## config.mk

```make
export PLATFORM = asap7
export DESIGN_NAME = regfile_arbiter
export DESIGN_NICKNAME = d
export VERILOG_FILES = /design/src/rtl/regfile_arbiter.sv
export SDC_FILE = /design/constraint.sdc
export NUM_CORES = 1
export LEC_CHECK = 0
export ABC_CLOCK_PERIOD_IN_PS = 290
export BUFFER_PORTS_ARGS = -buffer_cell BUFx2_ASAP7_75t_R
export CORE_UTILIZATION = 50
export CORNER = BC
export CTS_CLUSTER_DIAMETER = 15
export CTS_CLUSTER_SIZE = 14
export DETAILED_ROUTE_END_ITERATION = 6
export GPL_ROUTABILITY_DRIVEN = 1
export PLACE_DENSITY = 0.69
export SYNTH_ARGS = -nofsm -noshare
export SYNTH_HDL_FRONTEND = slang
export SYNTH_SLANG_ARGS = --single-unit
```

## constraint.sdc

```tcl
# times in ps, capacitances in fF
create_clock -name clk -period 290 [get_ports clk]
set_input_delay 29 -clock clk [delete_from_list [all_inputs] [get_ports clk]]
set_output_delay 29 -clock clk [all_outputs]
set_load 5 [all_outputs]
```

## src/rtl/regfile_arbiter.sv

```systemverilog
// ---------------------------------------------------------------------------
// regfile_arbiter
//
// Round-robin arbiter and access sequencer for a shared DEPTH x WIDTH
// register array. Up to NREQ requesters post single read or write
// transactions. The block picks one winner per transaction, performs the
// array access and returns a one-cycle grant pulse, plus read data for reads.
//
// Transaction timing (one transaction every two cycles at most):
//   edge E0 (IDLE) : winner chosen and its request fields captured
//   edge E1 (XFER) : array accessed; gnt/rid/rvalid/rdata registered
//   cycle after E1 : gnt visible for one cycle, busy back to 0
//
// Addresses at or above DEPTH are out of range. Writes to them are dropped.
// Reads from them return 0 and still complete with gnt and rvalid.
//
// Optional feature, enabled by defining REGFILE_ARB_LOCK_EN:
//   Adds the input port lock and the parameter LOCK_MAX. When a winner has its
//   lock bit set at capture, it keeps top priority for up to LOCK_MAX
//   consecutive grants.
//
// Ports:
//   clk     in   rising-edge clock
//   rst_n   in   synchronous active-low reset; clears the array as well
//   req     in   [NREQ]        per-requester request level
//   we      in   [NREQ]        per-requester op: 1 = write, 0 = read
//   addr    in   [NREQ*AW]     requester k uses bits [k*AW +: AW]
//   wdata   in   [NREQ*WIDTH]  requester k uses bits [k*WIDTH +: WIDTH]
//   lock    in   [NREQ]        (REGFILE_ARB_LOCK_EN only) hold priority
//   gnt     out  [NREQ]        one-hot completion pulse
//   rvalid  out  read data valid, coincides with gnt for reads
//   rdata   out  [WIDTH]       read data; holds its value between reads
//   rid     out  [IW]          index of the requester completing
//   busy    out  high for the cycle the transfer is in flight
// ---------------------------------------------------------------------------
module regfile_arbiter #(
  parameter int NREQ  = 4,
  parameter int DEPTH = 32,
  parameter int WIDTH = 8,
  parameter int AW    = 5,
  parameter int IW    = 2
`ifdef REGFILE_ARB_LOCK_EN
  ,
  parameter int LOCK_MAX = 4
`endif
) (
  input  logic                  clk,
  input  logic                  rst_n,
  input  logic [NREQ-1:0]       req,
  input  logic [NREQ-1:0]       we,
  input  logic [NREQ*AW-1:0]    addr,
  input  logic [NREQ*WIDTH-1:0] wdata,
`ifdef REGFILE_ARB_LOCK_EN
  input  logic [NREQ-1:0]       lock,
`endif
  output logic [NREQ-1:0]       gnt,
  output logic                  rvalid,
  output logic [WIDTH-1:0]      rdata,
  output logic [IW-1:0]         rid,
  output logic                  busy
);

  // Sized copies of the integer parameters, for width-matched compares.
  localparam logic [IW:0] NREQ_W  = (IW+1)'(NREQ);
  localparam logic [AW:0] DEPTH_W = (AW+1)'(DEPTH);

  typedef enum logic {
    S_IDLE = 1'b0,
    S_XFER = 1'b1
  } state_t;

  state_t           r_state;
  state_t           w_state_nxt;
  logic             w_capture;
  logic             w_exec;

  // Priority pointer and captured transaction.
  logic [IW-1:0]    r_ptr;
  logic [IW-1:0]    r_cap_id;
  logic             r_cap_we;
  logic [AW-1:0]    r_cap_addr;
  logic [WIDTH-1:0] r_cap_wdata;

  // Registered outputs.
  logic [NREQ-1:0]  r_gnt;
  logic             r_rvalid;
  logic [WIDTH-1:0] r_rdata;
  logic [IW-1:0]    r_rid;
  logic             r_busy;

  logic [WIDTH-1:0] r_mem [DEPTH];

  logic [AW-1:0]    w_addr_arr  [NREQ];
  logic [WIDTH-1:0] w_wdata_arr [NREQ];
  logic [NREQ-1:0]  w_req_rot;
  logic             w_found;
  logic [IW-1:0]    w_winner;
  logic [IW:0]      w_sum;
  logic [IW:0]      w_id_sum;
  logic [IW-1:0]    w_ptr_adv;
  logic [IW-1:0]    w_ptr_nxt;
  logic             w_in_range;
  logic [WIDTH-1:0] w_rd;

`ifdef REGFILE_ARB_LOCK_EN
  localparam int          CW     = $clog2(LOCK_MAX + 1);
  localparam logic [CW-1:0] LMAX_W = CW'(LOCK_MAX);

  logic             r_cap_lock;
  logic [IW-1:0]    r_last_id;
  logic [CW-1:0]    r_lock_cnt;
  logic [CW-1:0]    w_cnt_nxt;
`endif

  // Split the flattened request buses into per-requester fields.
  always_comb begin : unpack
    for (int i = 0; i < NREQ; i++) begin
      w_addr_arr[i]  = addr[i*AW +: AW];
      w_wdata_arr[i] = wdata[i*WIDTH +: WIDTH];
    end
  end

  // Rotate the requests so that bit 0 is the requester at the pointer.
  // The first set bit i then maps back to requester (ptr + i) mod NREQ.
  assign w_req_rot = NREQ'({req, req} >> r_ptr);

  always_comb begin : arbitrate
    // NOTE: every variable written in this combinational block gets a value
    // before any condition. A variable left unassigned on some path would
    // have to hold its old value, and that infers a latch.
    w_found  = 1'b0;
    w_winner = '0;
    w_sum    = '0;
    for (int i = 0; i < NREQ; i++) begin
      if (!w_found && w_req_rot[i]) begin
        w_found  = 1'b1;
        w_sum    = {1'b0, r_ptr} + (IW+1)'(i);
        w_winner = (w_sum >= NREQ_W) ? IW'(w_sum - NREQ_W) : w_sum[IW-1:0];
      end
    end
  end

  // FSM next-state logic and control strobes.
  always_comb begin : fsm_next
    w_state_nxt = r_state;
    w_capture   = 1'b0;
    w_exec      = 1'b0;
    case (r_state)
      S_IDLE: begin
        if (w_found) begin
          w_capture   = 1'b1;
          w_state_nxt = S_XFER;
        end
      end
      S_XFER: begin
        w_exec      = 1'b1;
        w_state_nxt = S_IDLE;
      end
      default: w_state_nxt = S_IDLE;
    endcase
  end

  always_ff @(posedge clk) begin : fsm_state
    // NOTE: sequential state is updated with non-blocking assignments, so
    // every register samples the values from before the clock edge.
    if (!rst_n) r_state <= S_IDLE;
    else        r_state <= w_state_nxt;
  end

  // Pointer update after a grant: normally the requester after the winner.
  always_comb begin : ptr_next
    w_id_sum  = {1'b0, r_cap_id} + (IW+1)'(1);
    w_ptr_adv = (w_id_sum >= NREQ_W) ? '0 : w_id_sum[IW-1:0];
`ifdef REGFILE_ARB_LOCK_EN
    // Count consecutive grants to the same requester; saturate at LOCK_MAX
    // so a lone requester that is granted repeatedly cannot wrap the count.
    if (r_cap_id != r_last_id)   w_cnt_nxt = CW'(1);
    else if (r_lock_cnt < LMAX_W) w_cnt_nxt = r_lock_cnt + CW'(1);
    else                         w_cnt_nxt = r_lock_cnt;
    w_ptr_nxt = (r_cap_lock && (w_cnt_nxt < LMAX_W)) ? r_cap_id : w_ptr_adv;
`else
    w_ptr_nxt = w_ptr_adv;
`endif
  end

  // Capture the winner's request fields at the IDLE edge. Later changes on
  // the inputs do not affect the captured transaction.
  always_ff @(posedge clk) begin : capture
    if (!rst_n) begin
      r_cap_id    <= '0;
      r_cap_we    <= 1'b0;
      r_cap_addr  <= '0;
      r_cap_wdata <= '0;
`ifdef REGFILE_ARB_LOCK_EN
      r_cap_lock  <= 1'b0;
`endif
    end else if (w_capture) begin
      r_cap_id    <= w_winner;
      r_cap_we    <= we[w_winner];
      r_cap_addr  <= w_addr_arr[w_winner];
      r_cap_wdata <= w_wdata_arr[w_winner];
`ifdef REGFILE_ARB_LOCK_EN
      r_cap_lock  <= lock[w_winner];
`endif
    end
  end

  assign w_in_range = ({1'b0, r_cap_addr} < DEPTH_W);
  assign w_rd       = w_in_range ? r_mem[r_cap_addr] : '0;

  // Storage array. Reset forces every entry to zero. A write still in XFER
  // when reset is asserted is lost, because the reset branch takes priority.
  always_ff @(posedge clk) begin : mem_write
    // NOTE: the array has to be cleared on reset, so it is built from
    // resettable flops rather than a RAM macro, and it is cleared in a loop.
    if (!rst_n) begin
      for (int i = 0; i < DEPTH; i++) r_mem[i] <= '0;
    end else if (w_exec && r_cap_we && w_in_range) begin
      r_mem[r_cap_addr] <= r_cap_wdata;
    end
  end

  // Completion signalling and pointer advance.
  always_ff @(posedge clk) begin : complete
    if (!rst_n) begin
      r_ptr    <= '0;
      r_gnt    <= '0;
      r_rvalid <= 1'b0;
      r_rdata  <= '0;
      r_rid    <= '0;
      r_busy   <= 1'b0;
    end else begin
      r_gnt    <= '0;
      r_rvalid <= 1'b0;
      r_busy   <= (w_state_nxt == S_XFER);
      if (w_exec) begin
        r_gnt <= {{(NREQ-1){1'b0}}, 1'b1} << r_cap_id;
        r_rid <= r_cap_id;
        r_ptr <= w_ptr_nxt;
        if (!r_cap_we) begin
          r_rvalid <= 1'b1;
          r_rdata  <= w_rd;
        end
      end
    end
  end

`ifdef REGFILE_ARB_LOCK_EN
  always_ff @(posedge clk) begin : lock_track
    if (!rst_n) begin
      r_last_id  <= '0;
      r_lock_cnt <= '0;
    end else if (w_exec) begin
      r_last_id  <= r_cap_id;
      r_lock_cnt <= w_cnt_nxt;
    end
  end
`endif

  assign gnt    = r_gnt;
  assign rvalid = r_rvalid;
  assign rdata  = r_rdata;
  assign rid    = r_rid;
  assign busy   = r_busy;

endmodule

```

==> results.cfg, run 1 <==
[worst_setup_path]
crit_fanout = 75
path_cells = BUFx24 > OA211x2 > AO21x1 > AO222x2 > OR4x1 > OA211x2
crit_required_ps = 362
ff2ff_setup_slack_ps = 10
cpPeakStageDelay_ps = 58
crit_top_cell = OA211x2
worstSetupStartpointType = register
end_kind = register
rr_worst_depth = 6
worst_path_max_delay_cell = DFFHQNx3
arrival_ps = 352
worstSetupPathType = reg2reg

[drt]
finalWirelength_mm = 5.37
drt-initial-drc-count = 372
route.detailed.wl_per_inst_um = 2.90
ant_nets = 0
via_per_inst = 8.49
wl_m2_mm = 2.08
dr_wl_m4_um = 641
dr.pass1.iters = 4
drc = 0
vias = 15700
wl_m3_mm = 2.56

[clock_tree]
clock_sinks = 290
clkTransAtPathRegs_ps = 15
post-cts-setup-buffers = 0
clockBufferDepth = 3
clk_latency_ps = 75
cts_tree = built
root_buffer = BUFx4
cts_buffers = 24
htree_levels = 1

[synth]
synth_top_flop_cell = DFFHQNx1
ys_seq_area_frac = 0.405
syn_area_um2 = 209
syn_nets = 1698
yosys_warnings = 1
synth_cell_type_count = 32
synth-async-reset-ratio = 0
avgSynthCellArea_um2 = 0.128
synth-seq-cells = 290
synthCells = 1636

[place]
port_buffers = 77
hpwl_mm = 3.48
routabilityCongestion = 0.622
dp_slack_ps = 39.0
placed_cell_area_um2 = 211

[sta]
grt_setup_unrepaired = no
fin_crit_sh = 0.965
worstMarginPinSlew_ps = 178
maxSlewHeadroom = 0.445
hold_violations = 0
setup_violations = 0
skew_ps = 5.37
tns_ps = 0
layout_min_cycle_time_ps = 280
fin_ws_ps = 10.1
maxSlewViolCount = 0
max_freq_ghz = 3.57

[final_layout]
fin_area_um2 = 221
syn_to_final_growth_pct = 5.85
diodes = 0
final_nets = 1756
drive_above_1_share = 0.269

[status]
status = finished clean

[hold_path]
hold_depth = 3
hold_class = in2reg

[floorplan]
rows = 75
ioPinCount = 78
dieArea_um2 = 503
die_y_um = 22.4
die_w_um = 22.4
core-area_um2 = 412
start_util = 0.506

[grt]
grt_start_max_net_pins = 129
grt_pass1_wl_mm = 7.96
grt-ovfl-total = 0
grt_pass1_vias = 13600
grt_usage = 0.125

[job]
cap_violations = 0

[power_and_ir_drop]
ir_drop_mv = 4.36
leakage_uw = 0.146
power-per-cell-area_mw_per_mm2 = 13900
fin_total_pwr_uw = 3070
sequential cells by signal (all words and copies together), names as in the netlist, 2 cells and up:
signal and flops:
r_mem 256, r_cap_wdata 8, rdata 8, r_cap_addr 5, gnt 4, r_cap_id 2, r_ptr 2, rid 2
what timing repair did:
action,CTS,global route
hold endpoints to repair,13,1
hold buffers,62,3
resized for setup,0,0
placed cells by master (no fill, tap or decap):
master / n
DFFHQNx1: 289
OAI21x1: 230
OR3x1: 198
BUFx2: 151
AO21x1: 128
INVx1: 112
NAND2x1: 108
AND3x1: 96
OA211x2: 91
OR2x2: 65
AND2x2: 52
NOR2x1: 31
BUFx8: 22
OA21x2: 21
BUFx3: 21
AO221x1: 14
OR4x1: 13
BUFx6f: 12
AO222x2: 10
AND4x1: 7
AO32x1: 7
OR5x1: 6
INVx3: 3
AOI21x1: 3
BUFx4: 3
AND5x1: 2
XOR2x2: 1
INVx2: 1
OR3x2: 1
AND4x2: 1
OA22x2: 1
OAI22x1: 1
BUFx24: 1
DFFHQNx3: 1
critical path: cells and delay by family, from the launching register on:
family	cells	cell delay [ps]
flip-flops	1	58
AO/OA/AOI/OAI	4	124
buffers and inverters	1	27
AND/OR/NAND/NOR	1	25
cell families (layout without fill, tap and decap cells):
group / Yosys count / count (layout) / synth area share
AO/OA/AOI/OAI: 506 / 506 / 0.269
XOR/XNOR: 1 / 1 / 0.000769
buffers and inverters: 259 / 326 / 0.0794
flip-flops: 290 / 290 / 0.405
AND/OR/NAND/NOR: 580 / 580 / 0.246
final timing paths:
kind                         startpoint                         end
max reg2reg  r_cap_addr[1]$_SDFFE_PN0P_       rdata[1]$_SDFFE_PN0P_
max          r_cap_addr[1]$_SDFFE_PN0P_       rdata[1]$_SDFFE_PN0P_
min reg2reg  r_mem[26][2]$_SDFFCE_PN0P_  r_mem[26][2]$_SDFFCE_PN0P_
min                              req[0]             busy$_SDFF_PN0_
routing by layer:
layer,track usage,share of wire,up-vias
M3,0.248,0.48,1130
M1,-,-,5804
M7,0,0,-
M5,0.0136,0.015,2
M6,0,0.0013,0
M4,0.0326,0.12,87
M2,0.316,0.39,8702
report_power, final:
group	internal (uW)	total [uW]	switching [uW]	leakage, uW
combinational	215	611	396	0.0938
sequential	1540	1560	19.6	0.0478
clock	409	901	492	0.00402
total	2160	3070	908	0.146
cell usage after synthesis (2+ instances only):
library cell | instances | area (um2)
DFFHQNx1 | 290 | 84.6
OAI21x1 | 230 | 26.8
OR3x1 | 198 | 17.3
AO21x1 | 128 | 11.2
BUFx2 | 119 | 8.68
INVx1 | 112 | 4.90
NAND2x1 | 108 | 9.45
AND3x1 | 96 | 8.40
OA211x2 | 91 | 10.6
OR2x2 | 65 | 5.69
AND2x2 | 52 | 4.55
NOR2x1 | 31 | 2.71
OA21x2 | 21 | 2.14
BUFx3 | 15 | 1.31
AO221x1 | 14 | 2.04
OR4x1 | 13 | 1.33
AO222x2 | 10 | 1.75
AND4x1 | 7 | 0.714
AO32x1 | 7 | 0.816
BUFx6f | 6 | 0.875
OR5x1 | 6 | 0.700
AOI21x1 | 3 | 0.350
BUFx4f | 3 | 0.350
AND5x1 | 2 | 0.233
INVx2 | 2 | 0.117
area by class of cell:
type,instances,area [um2]
Sequential cell,290,84.6
Clock inverter,1,0.0729
Multi-Input combinational cell,1087,107
Tap cell,150,4.37
Inverter,115,5.10
Clock buffer,34,4.81
Timing Repair Buffer,176,14.4
Fill cell,2095,191
stage by stage:
stage | utilization | hold WS (ps) | std cells
after floorplan | - | 40.6 | 1636
after global placement | 0.512 | 41.5 | 1753
after detailed placement | 0.512 | 41.4 | 1753
after CTS | 0.535 | 0.0458 | 1850
after global routing | 0.536 | 2.08 | 1853
final | 0.536 | 4.90 | 1853
No activity file was read; power rests on OpenSTA's default activity.
==> run 2, diff against run 1 <==
--- a/config.mk
+++ b/config.mk
@@ -7,6 +7,7 @@
 export LEC_CHECK = 0
 export ABC_CLOCK_PERIOD_IN_PS = 290
 export BUFFER_PORTS_ARGS = -buffer_cell BUFx2_ASAP7_75t_R
+export CORE_ASPECT_RATIO = 0.7
 export CORE_UTILIZATION = 50
 export CORNER = BC
 export CTS_CLUSTER_DIAMETER = 15
==> results.cfg, run 2 (same netlist as run 1, synthesis figures left out) <==
[power_and_ir_drop]
leakage_uw = 0.149
power-per-cell-area_mw_per_mm2 = 15800
clockPowerShare = 0.384
ir_drop_mv = 5.96
comb_power_share = 0.172
p_seq_frac = 0.444
netSwitchingFraction = 0.283
power.internal_uw = 2530
p_sw_uw = 996

[sta]
skew_ps = 8.18
grt_setup_unrepaired = no
maxSlewViolCount = 0
worstMarginPinSlew_ps = 319
fin_crit_sh = 0.923
fin_ws_ps = 22.4
tns_ps = 0
setup_violations = 0
max_freq_ghz = 3.74
maxSlewHeadroom = 0.00161
hold_violations = 0
layout_min_cycle_time_ps = 268

[clock_tree]
clock_sinks = 290
cts_tree = built
clockBufferDepth = 3
clk_latency_ps = 72
post-cts-setup-buffers = 0
root_buffer = BUFx8
clkTransAtPathRegs_ps = 11
htree_levels = 1
cts_buffers = 24

[place]
routabilityCongestion = 0.613
dp_slack_ps = 41.5
port_buffers = 77
hpwl_mm = 3.64

[worst_setup_path]
crit_fanout = 48
arrival_ps = 332
crit_top_cell = OA211x2
worst_path_max_delay_cell = OA211x2
worstSetupStartpointType = register
path_cells = INVx1 > BUFx6f > OA211x2 > AO21x1 > AO222x2 > OR4x1 > OA211x2
cpPeakStageDelay_ps = 54
crit_required_ps = 355
end_kind = register
worstSetupPathType = reg2reg
path_buf_inv = 2
critPathTopFamily = compound AO/OA/AOI/OAI gates

[drt]
ant_nets = 0
via_per_inst = 8.90
route.detailed.wl_per_inst_um = 3.06
wl_m2_mm = 2.24
dr_wl_m4_um = 836
dr.pass1.iters = 4
drc = 0
vias = 16200
wl_m3_mm = 2.34
drt-initial-drc-count = 414
finalWirelength_mm = 5.56

[final_layout]
drive_above_1_share = 0.265
fin_util = 0.537
largest_reg_flops = 256
final_common_cell = DFFHQNx1
final_cell_mix = DFFHQNx1, OAI21x1, OR3x1
top_register = r_mem
diodes = 0
final_nets = 1746
fill_cells = 2047
syn_to_final_growth_pct = 6.63

[grt]
grt_pass1_wl_mm = 8.16
grt-ovfl-total = 0
grt_start_max_net_pins = 107
grt_usage = 0.129
grt_pass1_vias = 13600

[floorplan]
die_w_um = 26.4
core-area_um2 = 414
start_util = 0.504
die_y_um = 19.1
dieArea_um2 = 504
rows = 63
ioPinCount = 78

[hold_path]
hold_class = in2reg

[job]
cap_violations = 0

[status]
status = finished clean
[run 2: path summary, 6_finish.rpt]
path / from / end / slack, ps / depth (start not counted)
max: r_cap_addr[0]$_SDFFE_PN0P_ / rdata[6]$_SDFFE_PN0P_ / 22 / 7
min: addr[3] / r_cap_addr[3]$_SDFFE_PN0P_ / 2 / 4
max reg2reg: r_cap_addr[0]$_SDFFE_PN0P_ / rdata[6]$_SDFFE_PN0P_ / 22 / 7
min reg2reg: r_mem[26][5]$_SDFFCE_PN0P_ / r_mem[26][5]$_SDFFCE_PN0P_ / 42 / 2
[run 2: power by group through the flow]
stage	combinational (uW)	sequential, uW	clock (uW)
after floorplan	488	1600	0
after CTS	597	1570	1350
after global routing	624	1560	1400
after global placement	567	1610	0
after detailed placement	569	1610	0
final	606	1560	1360
[run 2: repair_timing]
item	CTS	global route
resized for setup	0	0
endpoints found under the setup margin	0	0
endpoints found under the hold margin	13	1
hold buffers	52	1
[run 2: metrics by stage]
stage / hold WS (ps) / instance area, um2 / total power [uW] / instances
floorplan: 40.6 / 209 / 2090 / 1636
global placement: 41.6 / 210 / 2180 / 1731
detailed placement: 41.6 / 210 / 2180 / 1731
CTS: 0.211 / 222 / 3520 / 1818
global route: 0.0642 / 222 / 3590 / 1819
finish: 1.62 / 222 / 3530 / 1819
[run 2: worst register-to-register path: cells and delay by family (launching register included)]
family                 cells  stage delay [ps]
buffers and inverters      2               30
AO/OA/AOI/OAI              4              163
flip-flops                 1               41
AND/OR/NAND/NOR            1               25
[run 2: cell type report]
cell class / instances / area (um2) / area share
clock buffers: 34 / 8.24 / 0.0370
clock inverters: 1 / 0.0729 / 0.000328
inverters: 115 / 5.10 / 0.0229
multi-input cells: 1087 / 107 / 0.483
flip-flops and latches: 290 / 84.6 / 0.380
well taps: 126 / 3.67 / 0.0165
repair buffers: 166 / 13.3 / 0.0596
[run 2: metal layers]
| metal | vias up | share of wire | global-route usage |
|---|---|---|---|
| M4 | 151 | 0.15 | 0.0449 |
| M6 | 0 | 0 | 0 |
| M2 | 8899 | 0.40 | 0.345 |
| M5 | 0 | 0.025 | 0.0217 |
| M3 | 1363 | 0.42 | 0.224 |
| M7 | - | 0 | 0 |
| M1 | 5784 | - | - |
==> run 3, diff against run 2 <==
--- a/config.mk
+++ b/config.mk
@@ -14,6 +14,7 @@
 export CTS_CLUSTER_SIZE = 14
 export DETAILED_ROUTE_END_ITERATION = 6
 export GPL_ROUTABILITY_DRIVEN = 1
+export HOLD_SLACK_MARGIN = 8.0
 export PLACE_DENSITY = 0.69
 export SYNTH_ARGS = -nofsm -noshare
 export SYNTH_HDL_FRONTEND = slang
==> results.cfg, run 3 (same netlist as run 1, synthesis figures left out) <==
[final_layout]
syn_to_final_growth_pct = 7.29
fin_area_um2 = 224
fill_cells = 2025
final_nets = 1765
fin_util = 0.540
final_common_cell = DFFHQNx1
final_cell_mix = DFFHQNx1, OAI21x1, OR3x1
largest_reg_flops = 256
top_register = r_mem
diodes = 0
drive_above_1_share = 0.273

[grt]
grt-ovfl-total = 0
busiest_layer = M2
m2_usage = 0.345
use_m4 = 0.0455
grt_pass1_vias = 13800
grt_usage = 0.130
grt_pass1_wl_mm = 8.21
grt_start_max_net_pins = 107
m3_usage = 0.226

[clock_tree]
htree_levels = 1
cts_tree = built
cts_buffers = 24
post_cts_resized = 0
clock_sinks = 290
clkTransAtPathRegs_ps = 10
post-cts-setup-buffers = 0
clk_latency_ps = 72
root_buffer = BUFx8
clockBufferDepth = 3

[place]
dp_slack_ps = 41.5
hpwl_mm = 3.64
routabilityCongestion = 0.613
placed_cell_area_um2 = 210
port_buffers = 77

[worst_setup_path]
crit_required_ps = 355
worstSetupPathType = reg2reg
ff2ff_setup_slack_ps = 24
cpPeakStageDelay_ps = 53
crit_top_cell = OA211x2
path_cells = INVx1 > BUFx6f > OA211x2 > AO21x1 > AO222x2 > OR4x1 > OA211x2
worst_path_max_delay_cell = OA211x2
end_kind = register
arrival_ps = 331
crit_fanout = 48
worstSetupStartpointType = register

[job]
cap_violations = 0

[drt]
drc = 0
route.detailed.wl_per_inst_um = 3.04
drt-initial-drc-count = 402
finalWirelength_mm = 5.59
vias = 16300
ant_nets = 0
dr.pass1.iters = 4
via_per_inst = 8.84

[hold_path]
hold_class = in2reg

[sta]
tns_ps = 0
fin_crit_sh = 0.917
skew_ps = 8.31
setup_violations = 0
layout_min_cycle_time_ps = 266
grt_setup_unrepaired = no
maxSlewViolCount = 0
max_freq_ghz = 3.76
hold_violations = 0
hold_slack_ps = 12.8
worstMarginPinSlew_ps = 295
maxSlewHeadroom = 0.0781
fin_ws_ps = 24.1

[floorplan]
ioPinCount = 78
rows = 63
die_w_um = 26.4
dieArea_um2 = 504
core-area_um2 = 414
start_util = 0.504
die_y_um = 19.1

[power_and_ir_drop]
power-per-cell-area_mw_per_mm2 = 15800
leakage_uw = 0.150
ir_drop_mv = 5.96

[status]
status = finished clean
## run 3: cell count changes in the layout (fill, tap and decap cells not counted), sizes merged
cell / before / now
BUF: 200 / 219
## run 3: final cells by class
class / count / area (um2) / area share
flip-flops and latches: 290 / 84.6 / 0.378
inverters: 115 / 5.10 / 0.0228
clock buffers: 34 / 8.24 / 0.0368
well taps: 126 / 3.67 / 0.0164
multi-input cells: 1087 / 107 / 0.480
repair buffers: 185 / 14.7 / 0.0655
clock inverters: 1 / 0.0729 / 0.000326
## run 3: repair_timing
item | 4_1_cts | 5_1_grt
hold endpoints to repair | 14 | 0
setup endpoints to repair | 0 | 0
hold buffers | 72 | 0
## run 3: worst max-delay path: cells and delay by family (launching register included)
family,cells,cell delay (ps)
AO/OA/AOI/OAI,4,131
buffers and inverters,2,30
flip-flops,1,41
AND/OR/NAND/NOR,1,25
## run 3: per-stage QoR
stage | cells | total power (uW)
2_1_floorplan | 1636 | 2090
6_report | 1838 | 3530
3_5_place_dp | 1731 | 2180
5_1_grt | 1838 | 3590
3_3_place_gp | 1731 | 2180
4_1_cts | 1838 | 3520
## run 3: path summary, 6_finish.rpt
path | cells after the start | to | startpoint
max | 7 | rdata[6]$_SDFFE_PN0P_ | r_cap_addr[0]$_SDFFE_PN0P_
min | 3 | busy$_SDFF_PN0_ | req[0]
max reg2reg | 7 | rdata[6]$_SDFFE_PN0P_ | r_cap_addr[0]$_SDFFE_PN0P_
min reg2reg | 2 | r_mem[26][5]$_SDFFCE_PN0P_ | r_mem[26][5]$_SDFFCE_PN0P_
## run 3: where the power goes
part           switching (uW)  leakage, uW  total, uW  internal (uW)
combinational             404       0.0938        614            210
sequential               19.4       0.0478       1560           1550
clock                     574      0.00807       1350            781
total                     997        0.150       3530           2540
## run 3: layer usage
metal | share of wire | wire length (um) | vias to the layer above
M3 | 0.42 | 2360 | 1410
M7 | 0 | 0 | -
M2 | 0.39 | 2200 | 8875
M1 | - | - | 5822
M4 | 0.16 | 876 | 149
M5 | 0.027 | 151 | 0
M6 | 0 | 0 | 0
